### src/rtl/multi_alarm_watch_pkg.sv
// Shared definitions for the multi-channel alarm unit: field selectors, cursor
// encodings, FSM states, BCD limits and a BCD increment helper.
// Optional snooze feature is enabled by defining ALARM_SNOOZE_EN.
package multi_alarm_watch_pkg;

  // Field selectors for the edit cursor
  localparam logic [1:0] FLD_HOUR = 2'd1;
  localparam logic [1:0] FLD_MIN  = 2'd2;

  // Cursor encodings presented on cursor_pos
  localparam logic [1:0] CUS_HOUR = 2'b10;
  localparam logic [1:0] CUS_MIN  = 2'b01;
  localparam logic [1:0] CUS_NONE = 2'b00;

  // BCD limits, packed {tens, ones}
  localparam logic [7:0] HOUR_MAX = 8'h23;
  localparam logic [7:0] MIN_MAX  = 8'h59;

`ifdef ALARM_SNOOZE_EN
  typedef enum logic [1:0] {
    StIdle   = 2'd0,
    StRing   = 2'd1,
    StSnooze = 2'd2
  } state_e;
`else
  typedef enum logic [1:0] {
    StIdle = 2'd0,
    StRing = 2'd1
  } state_e;
`endif

  // Increment a packed {tens, ones} BCD field, wrapping to 00 after max
  function automatic logic [7:0] bcd_inc(input logic [7:0] v, input logic [7:0] max);
    if (v == max) begin
      return 8'h00;
    end else if (v[3:0] == 4'd9) begin
      return {v[7:4] + 4'd1, 4'd0};
    end else begin
      return {v[7:4], v[3:0] + 4'd1};
    end
  endfunction

endpackage

### src/rtl/multi_alarm_watch_slot.sv
// One alarm channel: BCD HH:MM storage, enable bit and rising-edge match detect.
// A hit fires only on the cycle the slot starts matching the running time, so
// enabling an already-matching slot stays quiet while editing onto it rings.
module alarm_slot
  import multi_alarm_watch_pkg::*;
(
  input  logic        clk,
  input  logic        reset,
  input  logic        i_inc_hour,
  input  logic        i_inc_min,
  input  logic        i_toggle,
  input  logic [15:0] i_time_now,
  output logic [15:0] o_value,
  output logic        o_on,
  output logic        o_hit
);

  logic [7:0] r_hour;  // {tens, ones}
  logic [7:0] r_min;   // {tens, ones}
  logic       r_on;
  logic       r_cmp_q;
  logic       w_cmp;

  // Repack into {min1, min10, hour1, hour10} to line up with time_now
  assign o_value = {r_min[3:0], r_min[7:4], r_hour[3:0], r_hour[7:4]};
  assign w_cmp   = (o_value == i_time_now);
  assign o_on    = r_on;
  assign o_hit   = r_on & w_cmp & ~r_cmp_q;

  // Slot storage, enable and registered raw compare
  always_ff @(posedge clk) begin
    if (reset) begin
      r_hour  <= 8'h00;
      r_min   <= 8'h00;
      r_on    <= 1'b0;
      r_cmp_q <= 1'b0;
    end else begin
      r_cmp_q <= w_cmp;
      if (i_inc_hour) r_hour <= bcd_inc(r_hour, HOUR_MAX);
      if (i_inc_min)  r_min  <= bcd_inc(r_min, MIN_MAX);
      if (i_toggle)   r_on   <= ~r_on;
    end
  end

endmodule

### src/rtl/multi_alarm_watch.sv
// N-channel alarm unit top: channel select, edit cursor, ringing FSM with
// auto-timeout, and output muxes for the display and buzzer.
// Define ALARM_SNOOZE_EN to build the SNOOZE state and its counter.
module multi_alarm_watch
  import multi_alarm_watch_pkg::*;
#(
  parameter int unsigned NUM_ALARMS = 4,
  localparam int unsigned CH_W = (NUM_ALARMS > 1) ? $clog2(NUM_ALARMS) : 1,
  parameter int unsigned RING_SEC = 60
`ifdef ALARM_SNOOZE_EN
  ,
  parameter int unsigned SNOOZE_MIN = 5
`endif
) (
  input  logic                  clk,
  input  logic                  reset,
  input  logic [3:0]            btn,
  input  logic [15:0]           time_now,
  input  logic                  sec_tick,
  output logic [15:0]           value,
  output logic [1:0]            cursor_pos,
  output logic [CH_W-1:0]       sel_ch,
  output logic [NUM_ALARMS-1:0] alarm_on,
  output logic                  ringing,
  output logic [CH_W-1:0]       ring_ch
);

  localparam int unsigned RC_W = $clog2(RING_SEC + 1);
`ifdef ALARM_SNOOZE_EN
  localparam int unsigned SNZ_TICKS = SNOOZE_MIN * 60;
  localparam int unsigned SNZ_W     = $clog2(SNZ_TICKS + 1);
`endif

  state_e            r_state, w_state_d;
  logic [CH_W-1:0]   r_sel, w_sel_d;
  logic [1:0]        r_field, w_field_d;
  logic [CH_W-1:0]   r_ring_ch, w_ring_ch_d;
  logic [RC_W-1:0]   r_ring_cnt, w_ring_cnt_d;
`ifdef ALARM_SNOOZE_EN
  logic [SNZ_W-1:0]  r_snz_cnt, w_snz_cnt_d;
`endif

  logic                  w_toggle;
  logic                  w_inc_hour;
  logic                  w_inc_min;
  logic [NUM_ALARMS-1:0] w_hit;
  logic                  w_hit_any;
  logic [CH_W-1:0]       w_hit_ch;
  logic [15:0]           w_slot_val [NUM_ALARMS];

  for (genvar g = 0; g < NUM_ALARMS; g++) begin : g_slot
    logic w_sel_here;
    assign w_sel_here = (r_sel == CH_W'(g));

    alarm_slot u_slot (
      .clk        (clk),
      .reset      (reset),
      .i_inc_hour (w_inc_hour & w_sel_here),
      .i_inc_min  (w_inc_min & w_sel_here),
      .i_toggle   (w_toggle & w_sel_here),
      .i_time_now (time_now),
      .o_value    (w_slot_val[g]),
      .o_on       (alarm_on[g]),
      .o_hit      (w_hit[g])
    );
  end

  // Edit decode: only in IDLE, one action per cycle in fixed button priority
  always_comb begin
    w_toggle   = 1'b0;
    w_inc_hour = 1'b0;
    w_inc_min  = 1'b0;
    w_sel_d    = r_sel;
    w_field_d  = r_field;
    if (r_state == StIdle) begin
      if (btn[0]) begin
        w_toggle = 1'b1;
      end else if (btn[3]) begin
        w_sel_d = (r_sel == CH_W'(NUM_ALARMS - 1)) ? '0 : r_sel + 1'b1;
      end else if (btn[1]) begin
        w_field_d = (r_field == FLD_HOUR) ? FLD_MIN : FLD_HOUR;
      end else if (btn[2]) begin
        if (r_field == FLD_HOUR) w_inc_hour = 1'b1;
        else                     w_inc_min  = 1'b1;
      end
    end
  end

  // Lowest-index hit channel
  always_comb begin
    w_hit_any = |w_hit;
    w_hit_ch  = '0;
    for (int i = NUM_ALARMS - 1; i >= 0; i--) begin
      if (w_hit[i]) w_hit_ch = CH_W'(i);
    end
  end

  // Ringing FSM next state; buttons take precedence over sec_tick
  always_comb begin
    w_state_d    = r_state;
    w_ring_ch_d  = r_ring_ch;
    w_ring_cnt_d = r_ring_cnt;
`ifdef ALARM_SNOOZE_EN
    w_snz_cnt_d  = r_snz_cnt;
`endif
    case (r_state)
      StIdle: begin
        w_ring_cnt_d = '0;
        if (w_hit_any) begin
          w_state_d   = StRing;
          w_ring_ch_d = w_hit_ch;
        end
      end
      StRing: begin
        if (btn[0]) begin
          w_state_d    = StIdle;
          w_ring_cnt_d = '0;
`ifdef ALARM_SNOOZE_EN
        end else if (btn[2]) begin
          w_state_d    = StSnooze;
          w_ring_cnt_d = '0;
          w_snz_cnt_d  = '0;
`endif
        end else if (sec_tick) begin
          if (r_ring_cnt == RC_W'(RING_SEC - 1)) begin
            w_state_d    = StIdle;
            w_ring_cnt_d = '0;
          end else begin
            w_ring_cnt_d = r_ring_cnt + 1'b1;
          end
        end
      end
`ifdef ALARM_SNOOZE_EN
      StSnooze: begin
        if (btn[0]) begin
          w_state_d   = StIdle;
          w_snz_cnt_d = '0;
        end else if (w_hit_any) begin
          // A fresh alarm supersedes the pending snooze
          w_state_d    = StRing;
          w_ring_ch_d  = w_hit_ch;
          w_ring_cnt_d = '0;
          w_snz_cnt_d  = '0;
        end else if (sec_tick) begin
          if (r_snz_cnt == SNZ_W'(SNZ_TICKS - 1)) begin
            w_state_d    = StRing;
            w_ring_cnt_d = '0;
            w_snz_cnt_d  = '0;
          end else begin
            w_snz_cnt_d = r_snz_cnt + 1'b1;
          end
        end
      end
`endif
      default: begin
        w_state_d = StIdle;
      end
    endcase
  end

  // State, selection, cursor and counter registers
  always_ff @(posedge clk) begin
    if (reset) begin
      r_state    <= StIdle;
      r_sel      <= '0;
      r_field    <= FLD_HOUR;
      r_ring_ch  <= '0;
      r_ring_cnt <= '0;
`ifdef ALARM_SNOOZE_EN
      r_snz_cnt  <= '0;
`endif
    end else begin
      r_state    <= w_state_d;
      r_sel      <= w_sel_d;
      r_field    <= w_field_d;
      r_ring_ch  <= w_ring_ch_d;
      r_ring_cnt <= w_ring_cnt_d;
`ifdef ALARM_SNOOZE_EN
      r_snz_cnt  <= w_snz_cnt_d;
`endif
    end
  end

  // Output muxes; cursor hidden whenever the FSM is not idle
  always_comb begin
    value      = w_slot_val[r_sel];
    sel_ch     = r_sel;
    ring_ch    = r_ring_ch;
    ringing    = (r_state == StRing);
    cursor_pos = CUS_NONE;
    if (r_state == StIdle) begin
      cursor_pos = (r_field == FLD_MIN) ? CUS_MIN : CUS_HOUR;
    end
  end

endmodule

### config.mk
export PLATFORM = asap7
export DESIGN_NAME = multi_alarm_watch
export DESIGN_NICKNAME = d
export VERILOG_FILES = /design/src/rtl/multi_alarm_watch_pkg.sv /design/src/rtl/multi_alarm_watch_slot.sv /design/src/rtl/multi_alarm_watch.sv
export SDC_FILE = /design/constraint.sdc
export NUM_CORES = 1
export LEC_CHECK = 0
export BUFFER_PORTS_ARGS = -buffer_cell BUFx4_ASAP7_75t_R
export CAP_MARGIN = 20
export CORE_MARGIN = 2
export CORE_UTILIZATION = 30
export CORNER = TC
export DETAILED_ROUTE_END_ITERATION = 10
export PLACE_DENSITY_LB_ADDON = 0.3
export SYNTH_ARGS = -nofsm -noshare
export SYNTH_HDL_FRONTEND = slang
export SYNTH_SLANG_ARGS = --single-unit
### constraint.sdc
# times in ps, capacitances in fF
create_clock -name clk -period 749 [get_ports clk]
set_input_delay 0 -clock clk [delete_from_list [all_inputs] [get_ports clk]]
set_output_delay 0 -clock clk [all_outputs]
set_load 0.5 [all_outputs]
==> results.json, run 1 <==
{
  "worstHoldEndpoint": "g_slot[2].u_slot.r_cmp_q",
  "syn-cell-area_sq_um": 85.2,
  "syn_to_final_growth_pct": 11.4,
  "htreeDepth": 3,
  "seqPwrFrac_pct": 50.5,
  "ctsResizeCount": 0,
  "numCtsBuffers": 9,
  "p_leak_uw": 0.0905,
  "cp_max_fo": 26,
  "cts_setup_buffers": 0,
  "root_buffer": "BUFx4",
  "final_layout_size_suffix_gt1_share_pct": 34.8,
  "rr_worst_depth": 5,
  "end_kind": "register",
  "fillers": 1322,
  "status": "completed",
  "peakVddDrop_mv": 0.781,
  "holdPathStages": 4,
  "routabilityCongestion": 0.545,
  "cp.required_ps": 805,
  "critPathLaunchType": "register",
  "fin_area_sq_um": 94.9,
  "rrSetupSlack_ps": 258,
  "async_flop_share_pct": 0,
  "layout.cells.non_filler": 866,
  "post_drt_wl_per_cell_um": 2.46,
  "grt_pass1_wl_um": 3150,
  "r2r-start": "sel_ch[1]",
  "drc": 0,
  "cap_violations": 0,
  "fp.dieH_um": 20.9,
  "synth_warnings": 1,
  "synth.distinct_cells": 29,
  "synth_top_area_share_pct": 29.1,
  "finalNetCount": 762,
  "first_global_vias": 5605,
  "max-slew-margin-rel_pct": 27.8,
  "min_period_ps": 491,
  "io_buffers": 49,
  "clkPwrFrac_pct": 37.5,
  "use_m4_pct": 1.59,
  "comb_power_share_pct": 12.0,
  "num_io_pins": 50,
  "p_per_area_nw_per_um2": 2880,
  "diodes": 0,
  "place_ws_ps": 269,
  "dieArea_sq_um": 435,
  "skew_ps": 6.81,
  "cts_tree": "done",
  "fin_crit_sh_pct": 65.6,
  "avgSynthCellArea_sq_um": 0.121,
  "synth_top_area_cell": "DFFHQNx1",
  "m2_usage_pct": 13.9,
  "vias": 6324,
  "dp.cells": 832,
  "grtUsagem3_pct": 11.3,
  "switching_power_uw": 79.4,
  "cts_buffer_depth": 2,
  "initial_utilization_pct": 30.8,
  "fmax_mhz": 2040,
  "synth.area.top_cells": "DFFHQNx1 29%, XNOR2x2 11%, AO21x1 6.2%",
  "crit_chain": "INVx1 > OR5x1 > OR4x1 > OR4x1 > NAND2x1",
  "rsz0062_at_grt": "false",
  "finalSetupViolations": 0,
  "drt-total-wl_um": 2130,
  "tns_ps": 0,
  "tightest_slew_ps": 231,
  "gr-total-overflow": 0,
  "syn_inst": 702,
  "die_w_um": 20.9,
  "drt-vias-per-instance": 7.30,
  "hp-start": "time_now[6]",
  "syn_nets": 725,
  "fin_ws_ps": 258,
  "ys_ff_latch": 85,
  "fp.coreArea_sq_um": 277,
  "cts_sinks": 85,
  "drtAntennaViolNets": 0,
  "post_dp_cell_area_sq_um": 90.7,
  "drtPass1Iterations": 3,
  "seq_area_frac_synth_pct": 29.1,
  "slew_viol_final": 0,
  "grt_max_degree": 52,
  "track_usage_pct": 5.82,
  "hold_viol_final": 0,
  "gr-max-usage-layer": "M2",
  "cp_slowest_cell": "DFFHQNx1",
  "hpwl_um": 1590,
  "arrival_ps": 547,
  "clk_pin_slew_ps": 36,
  "drtIter0Drc": 151,
  "synthTopCellsByCount": "85 x DFFHQNx1, 73 x INVx1, 60 x AO21x1, 56 x XNOR2x2, 48 x NAND2x1",
  "synth.most_common_cell": "DFFHQNx1",
  "sw_frac_of_total_pct": 29.0,
  "slowest_delay_ps": 141,
  "critPathMostFrequentCell": "OR4x1",
  "reg2reg_to": "g_slot[1].u_slot.r_min[7]",
  "rows": 61,
  "hold_class": "in2reg",
  "power.internal_uw": 194,
  "path_class": "reg2reg",
  "dominantRegCellSynth": "DFFHQNx1",
  "clkLatencyLatePin_ps": 70
}
placed cells by master (no fill, tap or decap), types with 17 or more instances in the layout:
master,synthesis,final
OR4x1,24,24
AND4x1,18,18
NOR2x1,34,34
DFFHQNx1,85,84
INVx1,73,73
OA211x2,26,26
OR3x1,38,38
XNOR2x2,56,56
AND2x2,31,31
OA21x2,24,24
BUFx2,39,18
NAND2x1,48,48
XOR2x2,26,26
AO21x1,60,60
BUFx4,0,58
AND3x1,44,44
AOI21x1,17,17
timing repair:
item,4_1_cts,5_1_grt
hold buffers,18,0
setup endpoints to repair,0,0
endpoints found under the hold margin,33,0
per-stage QoR:
stage | total power [uW] | hold slack, ps | util (%)
after floorplan | 166 | 9.10 | -
after CTS | 276 | 2.54 | 34.3
after detailed placement | 176 | 41.4 | 32.8
final | 273 | 4.30 | 34.3
after global placement | 176 | 41.7 | 32.8
after global routing | 281 | 0.310 | 34.3
worst max-delay path, delay by kind of cell (launching register included):
family,cells,cell delay [ps]
buffers and inverters,1,115
DFF,1,141
and+or+nand+nor,4,211
registers in the layout (all words and copies together), names as in the netlist:
name,flops
g_slot.u_slot.o_on,4
g_slot.u_slot.r_cmp_q,4
sel_ch,2
r_field,2
g_slot.u_slot.r_min,32
g_slot.u_slot.r_hour,32
ring_ch,2
r_state,1
r_ring_cnt,6
power groups by stage:
stage | clock network (uW) | logic (uW) | registers [uW]
3_3_place_gp | 0 | 31.6 | 144
6_report | 102 | 32.9 | 138
4_1_cts | 104 | 33.2 | 138
5_1_grt | 108 | 34.5 | 138
3_5_place_dp | 0 | 31.5 | 144
2_1_floorplan | 0 | 25.2 | 141
worst max path at each step:
| stage | from | end | slack (ps) | depth (start not counted) |
|---|---|---|---|---|
| after floorplan | r_state[0] | g_slot[3].u_slot.r_min[6] | 413 | 8 |
| after global placement | sel_ch[1] | g_slot[1].u_slot.r_min[7] | 273 | 5 |
| after detailed placement | sel_ch[1] | g_slot[1].u_slot.r_min[7] | 269 | 5 |
| after CTS | sel_ch[1] | g_slot[1].u_slot.r_min[7] | 267 | 5 |
| after global routing | sel_ch[1] | g_slot[1].u_slot.r_min[7] | 241 | 5 |
| final | sel_ch[1] | g_slot[1].u_slot.r_min[7] | 258 | 5 |
layout make-up:
| type | instances | area, sq um | share of cell area [%] |
|---|---|---|---|
| flip-flops and latches | 85 | 24.8 | 26.1 |
| clock inverters | 6 | 1.60 | 1.69 |
| well taps | 122 | 3.56 | 3.75 |
| clock buffers | 10 | 1.36 | 1.43 |
| inverters | 74 | 3.31 | 3.49 |
| repair buffers | 69 | 6.49 | 6.83 |
| multi-input cells | 500 | 53.8 | 56.7 |
metal layers:
metal	wire length [um]	part of all wire [%]
M6	0	0
M3	997	47
M2	919	43
M5	50	2.3
M7	0	0
M4	163	7.6
logic make-up (layout without fill, tap and decap cells):
kind of cell / after synthesis / count (layout) / share of synthesized area [%]
AND/OR/NAND/NOR: 273 / 273 / 30.0
AO/OA/AOI/OAI: 145 / 145 / 17.8
buffers and inverters: 117 / 159 / 7.77
flip-flops: 85 / 85 / 29.1
XOR/XNOR: 82 / 82 / 15.4
Note: power is estimated with default switching activity, not from simulation.
==> inputs of run 2 (changes only) <==
==> constraint.sdc (replaced) <==
# times in ps, capacitances in fF
create_clock -name clk -period 480 [get_ports clk]
set_input_delay 0 -clock clk [delete_from_list [all_inputs] [get_ports clk]]
set_output_delay 0 -clock clk [all_outputs]
set_load 0.5 [all_outputs]
==> run 2 against run 1 <==
Compared with the run above: non-clock buffer count rose by 3; register-to-register slack got worse by 160 ps; count of clock-buffer cells in the layout did not move; largest cell class unchanged.
==> results.json, run 2 (synthesis gave the netlist of run 1 again) <==
{
  "rsz0062_at_grt": "false",
  "grt_pass1_wl_um": 3140,
  "drc": 0,
  "slew_viol_final": 0,
  "hold_viol_final": 0,
  "min_period_ps": 378,
  "cts_buffer_depth": 2,
  "drtAntennaViolNets": 0,
  "end_kind": "register",
  "tns_ps": 0,
  "peakVddDrop_mv": 1.24,
  "startpoint": "r_state[0]",
  "place_ws_ps": 107,
  "tightest_slew_ps": 159,
  "num_io_pins": 50,
  "diodes": 0,
  "cp_slowest_cell": "OR5x1",
  "drt-total-wl_um": 2110,
  "drt-vias-per-instance": 7.27,
  "fp.dieH_um": 20.9,
  "numCtsBuffers": 9,
  "routabilityCongestion": 0.553,
  "final_cell_mix": "84 x DFFHQNx1, 73 x INVx1, 60 x AO21x1, 58 x BUFx4, 56 x XNOR2x2",
  "slowest_delay_ps": 77,
  "fillers": 1340,
  "cp_max_fo": 12,
  "status": "completed",
  "crit_chain": "INVx6 > OR5x1 > OR5x1 > OR4x1 > OR4x1 > NAND2x1",
  "post_drt_wl_per_cell_um": 2.42,
  "top_layer": "M5",
  "arrival_ps": 434,
  "r2r-start": "r_state[0]",
  "p_leak_uw": 0.0908,
  "hpwl_um": 1590,
  "finalSetupViolations": 0,
  "path_class": "reg2reg",
  "finalPower_uw": 417,
  "io_buffers": 49,
  "clk_pin_slew_ps": 31,
  "initial_utilization_pct": 30.8,
  "vias": 6321,
  "finalNetCount": 765,
  "final_common_cell": "DFFHQNx1",
  "skew_ps": 4.90,
  "hp-start": "btn[3]",
  "die_w_um": 20.9,
  "first_global_vias": 5569,
  "route.m3.wl_um": 1010,
  "drtPass1Iterations": 4,
  "cts_tree": "done",
  "root_buffer": "BUFx4",
  "fin_crit_sh_pct": 78.8,
  "m4WireLength_um": 159,
  "fmax_mhz": 2640,
  "fp.coreArea_sq_um": 277,
  "top_regs": "g_slot.u_slot.r_hour x32, g_slot.u_slot.r_min x32, r_ring_cnt x6",
  "fin_ws_ps": 102,
  "cp.required_ps": 535,
  "track_usage_pct": 5.82,
  "critPathLaunchType": "register",
  "cts_setup_buffers": 0,
  "cap_violations": 0,
  "cts_sinks": 85,
  "p_per_area_nw_per_um2": 4410,
  "clkLatencyLatePin_ps": 68,
  "htreeDepth": 3,
  "hold_class": "in2reg",
  "gr-total-overflow": 0,
  "max-slew-margin-rel_pct": 50.4,
  "final_layout_size_suffix_gt1_share_pct": 35.1,
  "grt_max_degree": 39,
  "rows": 61,
  "syn_to_final_growth_pct": 11.0,
  "dieArea_sq_um": 435,
  "drtIter0Drc": 155,
  "wl_m2_um": 894
}
## run 2: cell types whose count changed in the layout (fill, tap and decap cells not counted), sizes merged
| cell | change |
|---|---|
| BUF | +3 |
| CKINVDC | -2 |
| INV | +2 |
## run 2: cell type report
| type | count | area (sq um) | area share (%) |
|---|---|---|---|
| Timing Repair Buffer | 72 | 6.77 | 7.15 |
| Clock inverter | 6 | 1.02 | 1.08 |
| Inverter | 74 | 3.31 | 3.50 |
| Sequential cell | 85 | 24.8 | 26.2 |
| Multi-Input combinational cell | 500 | 53.8 | 56.9 |
| Tap cell | 122 | 3.56 | 3.76 |
| Clock buffer | 10 | 1.36 | 1.43 |
## run 2: repair_timing
item,CTS,global route
hold endpoints to repair,33,0
hold buffers,17,0
resized for setup,0,0
## run 2: worst paths after layout
check	endpoint	slack [ps]	cells past startpoint
max	g_slot[1].u_slot.r_min[7]	102	6
min	r_field[1]	5	5
max reg2reg	g_slot[1].u_slot.r_min[7]	102	6
min reg2reg	r_ring_cnt[3]	69	2
## run 2: power by group
| group | switching [uW] | internal, uW | total [uW] | leakage (uW) |
|---|---|---|---|---|
| Combinational | 26.8 | 27.1 | 54.0 | 0.0697 |
| Sequential | 3.06 | 210 | 213 | 0.0187 |
| Clock | 87.6 | 62.5 | 150 | 0.00254 |
| Total | 117 | 300 | 417 | 0.0908 |
## run 2: layer usage
layer / up-vias / global-route usage (%)
M3: 311 / 11.6
M4: 38 / 1.63
M5: 0 / 1.44
M7: - / 0
M2: 3483 / 13.6
M6: 0 / 0
M1: 2489 / -
## run 2: critical path, delay by kind of cell (launching register included)
kind          cells  cell delay (ps)
buf+inv           1               13
flops             1               74
simple gates      5              276
## run 2: through the flow
stage	cell area (sq um)	hold slack (ps)	utilization [%]	instances
3_3_place_gp	91.0	41.0	32.9	836
4_1_cts	94.6	0.783	34.2	869
5_1_grt	94.6	0.862	34.2	869
3_5_place_dp	91.0	41.5	32.9	836
2_1_floorplan	85.2	9.10	-	702
6_report	94.6	5.02	34.2	869
==> inputs of run 3 (changes only) <==
==> constraint.sdc (replaced) <==
# times in ps, capacitances in fF
create_clock -name clk -period 310 [get_ports clk]
set_input_delay 0 -clock clk [delete_from_list [all_inputs] [get_ports clk]]
set_output_delay 0 -clock clk [all_outputs]
set_load 0.5 [all_outputs]
==> run 3 against run 2 <==
Compared with the run above: non-clock buffer count increased by 82; clock skew increased by 0.10 ps; critical path depth increased by 1; global-route usage increased by 0.33 points; sequential power increased by 54%; largest power group unchanged; sequential share of layout area decreased by 2.1 points; critical path type unchanged; first-iteration DRC count decreased by 9.7%; clock power increased by 45%; the run now ends with negative setup slack unresolved; cell area increased by 8.6%; count of clock-buffer cells in the layout increased by 2.
==> results.json, run 3 (synthesis gave the netlist of run 1 again) <==
{
  "slew_viol_final": 0,
  "fin_crit_sh_pct": 111,
  "grt_pass1_wl_um": 3340,
  "numCtsBuffers": 9,
  "cts_sinks": 85,
  "finalNetCount": 849,
  "cts_tree": "done",
  "fillers": 1358,
  "finalPower_uw": 646,
  "holdWs_ps": 3.62,
  "skew_ps": 5.00,
  "hpwl_um": 1740,
  "die_w_um": 20.9,
  "fp.coreArea_sq_um": 277,
  "m4WireLength_um": 183,
  "cap_violations": 0,
  "dieArea_sq_um": 435,
  "finalSetupViolations": 26,
  "rows": 61,
  "path_class": "reg2reg",
  "drtIter0Drc": 140,
  "grt_max_degree": 26,
  "first_global_vias": 5957,
  "route.m3.wl_um": 1070,
  "gr-total-overflow": 0,
  "arrival_ps": 401,
  "cp.required_ps": 365,
  "top_regs": "g_slot.u_slot.r_hour x32, g_slot.u_slot.r_min x32, r_ring_cnt x6",
  "peakVddDrop_mv": 2.03,
  "syn_to_final_growth_pct": 20.6,
  "hold_viol_final": 0,
  "final_cell_mix": "84 x DFFHQNx1, 75 x BUFx3, 72 x INVx1, 60 x AO21x1, 59 x BUFx4",
  "wl_m2_um": 959,
  "status": "complete, but fails checks",
  "startpoint": "r_state[0]",
  "clkLatencyLatePin_ps": 67,
  "dp.cells": 902,
  "hold_class": "in2reg",
  "num_io_pins": 50,
  "end_kind": "register",
  "clk_pin_slew_ps": 30,
  "rsz0062_at_grt": "true",
  "r2r-start": "r_state[0]",
  "drc": 0,
  "track_usage_pct": 6.16,
  "tightest_slew_ps": 119,
  "root_buffer": "BUFx4",
  "cp_max_fo": 7,
  "final_common_cell": "DFFHQNx1",
  "p_leak_uw": 0.110,
  "final_layout_size_suffix_gt1_share_pct": 41.9,
  "diodes": 0,
  "min_period_ps": 346,
  "htreeDepth": 3,
  "critPathLaunchType": "register",
  "cts_buffer_depth": 2,
  "layout.cells.non_filler": 953,
  "hp-start": "btn[3]",
  "fp.dieH_um": 20.9,
  "routabilityCongestion": 0.569,
  "drt-vias-per-instance": 7.11,
  "p_per_area_nw_per_um2": 6280,
  "io_buffers": 49,
  "fmax_mhz": 2890,
  "post_drt_wl_per_cell_um": 2.38,
  "vias": 6775,
  "violations": "negative setup slack",
  "max-slew-margin-rel_pct": 62.9,
  "initial_utilization_pct": 30.8,
  "drtPass1Iterations": 4,
  "drtAntennaViolNets": 0,
  "fin_ws_ps": -35.6,
  "drt-total-wl_um": 2270
}
## run 3: worst max-delay path: stages (launching register included)
cell and delay [ps]:
DFFHQNx1 73, INVx6 11, OR5x1 54, BUFx3 31, OR5x1 59, OR4x2 60, OAI21x1 14, OA211x2 29
## run 3: timing repair
action / in CTS / in global routing
gates resized for setup: 14 / 7
setup endpoints to repair: 43 / 44
gates cloned: 2 / 1
setup buffers: 7 / 9
pin swaps: 18 / 12
hold endpoints to repair: 17 / 0
hold buffers: 16 / 0
## run 3: final timing paths
check,to,slack (ps),depth (start not counted)
setup / recovery,g_slot[3].u_slot.r_min[6],-36,7
hold / removal,sel_ch[0],4,4
setup reg to reg,g_slot[3].u_slot.r_min[6],-36,7
hold reg to reg,r_ring_cnt[3],69,2
## run 3: per-layer routing
metal / share of wire (%) / vias up / global-route usage, %
M1: - / 2664 / -
M2: 42 / 3730 / 15.0
M3: 47 / 342 / 11.9
M4: 8.1 / 39 / 1.41
M5: 2.3 / 0 / 1.50
M6: 0 / 0 / 0
M7: 0 / - / 0
## run 3: final cells by class
class | count | area [sq um] | area share, %
Sequential cell | 85 | 24.8 | 24.1
Clock inverter | 4 | 0.335 | 0.326
Clock buffer | 12 | 1.44 | 1.40
Tap cell | 122 | 3.56 | 3.46
Multi-Input combinational cell | 502 | 54.4 | 52.9
Timing Repair Buffer | 154 | 14.9 | 14.5
Inverter | 74 | 3.32 | 3.23
## run 3: report_power, final
group,internal (uW),switching (uW),total [uW]
sequential,325,2.10,327
clock,91.5,125,217
combinational,53.0,48.9,102
## run 3: metrics by stage
| stage | setup TNS [ps] | cell area (sq um) | setup slack [ps] | utilization (%) |
|---|---|---|---|---|
| 2_1_floorplan | -58.1 | 85.2 | -16.4 | - |
| 3_3_place_gp | -495 | 97.1 | -34.0 | 35.1 |
| 3_5_place_dp | -495 | 97.1 | -32.9 | 35.1 |
| 4_1_cts | -326 | 102 | -32.7 | 36.7 |
| 5_1_grt | -464 | 103 | -38.8 | 37.2 |
| 6_report | -384 | 103 | -35.6 | 37.2 |
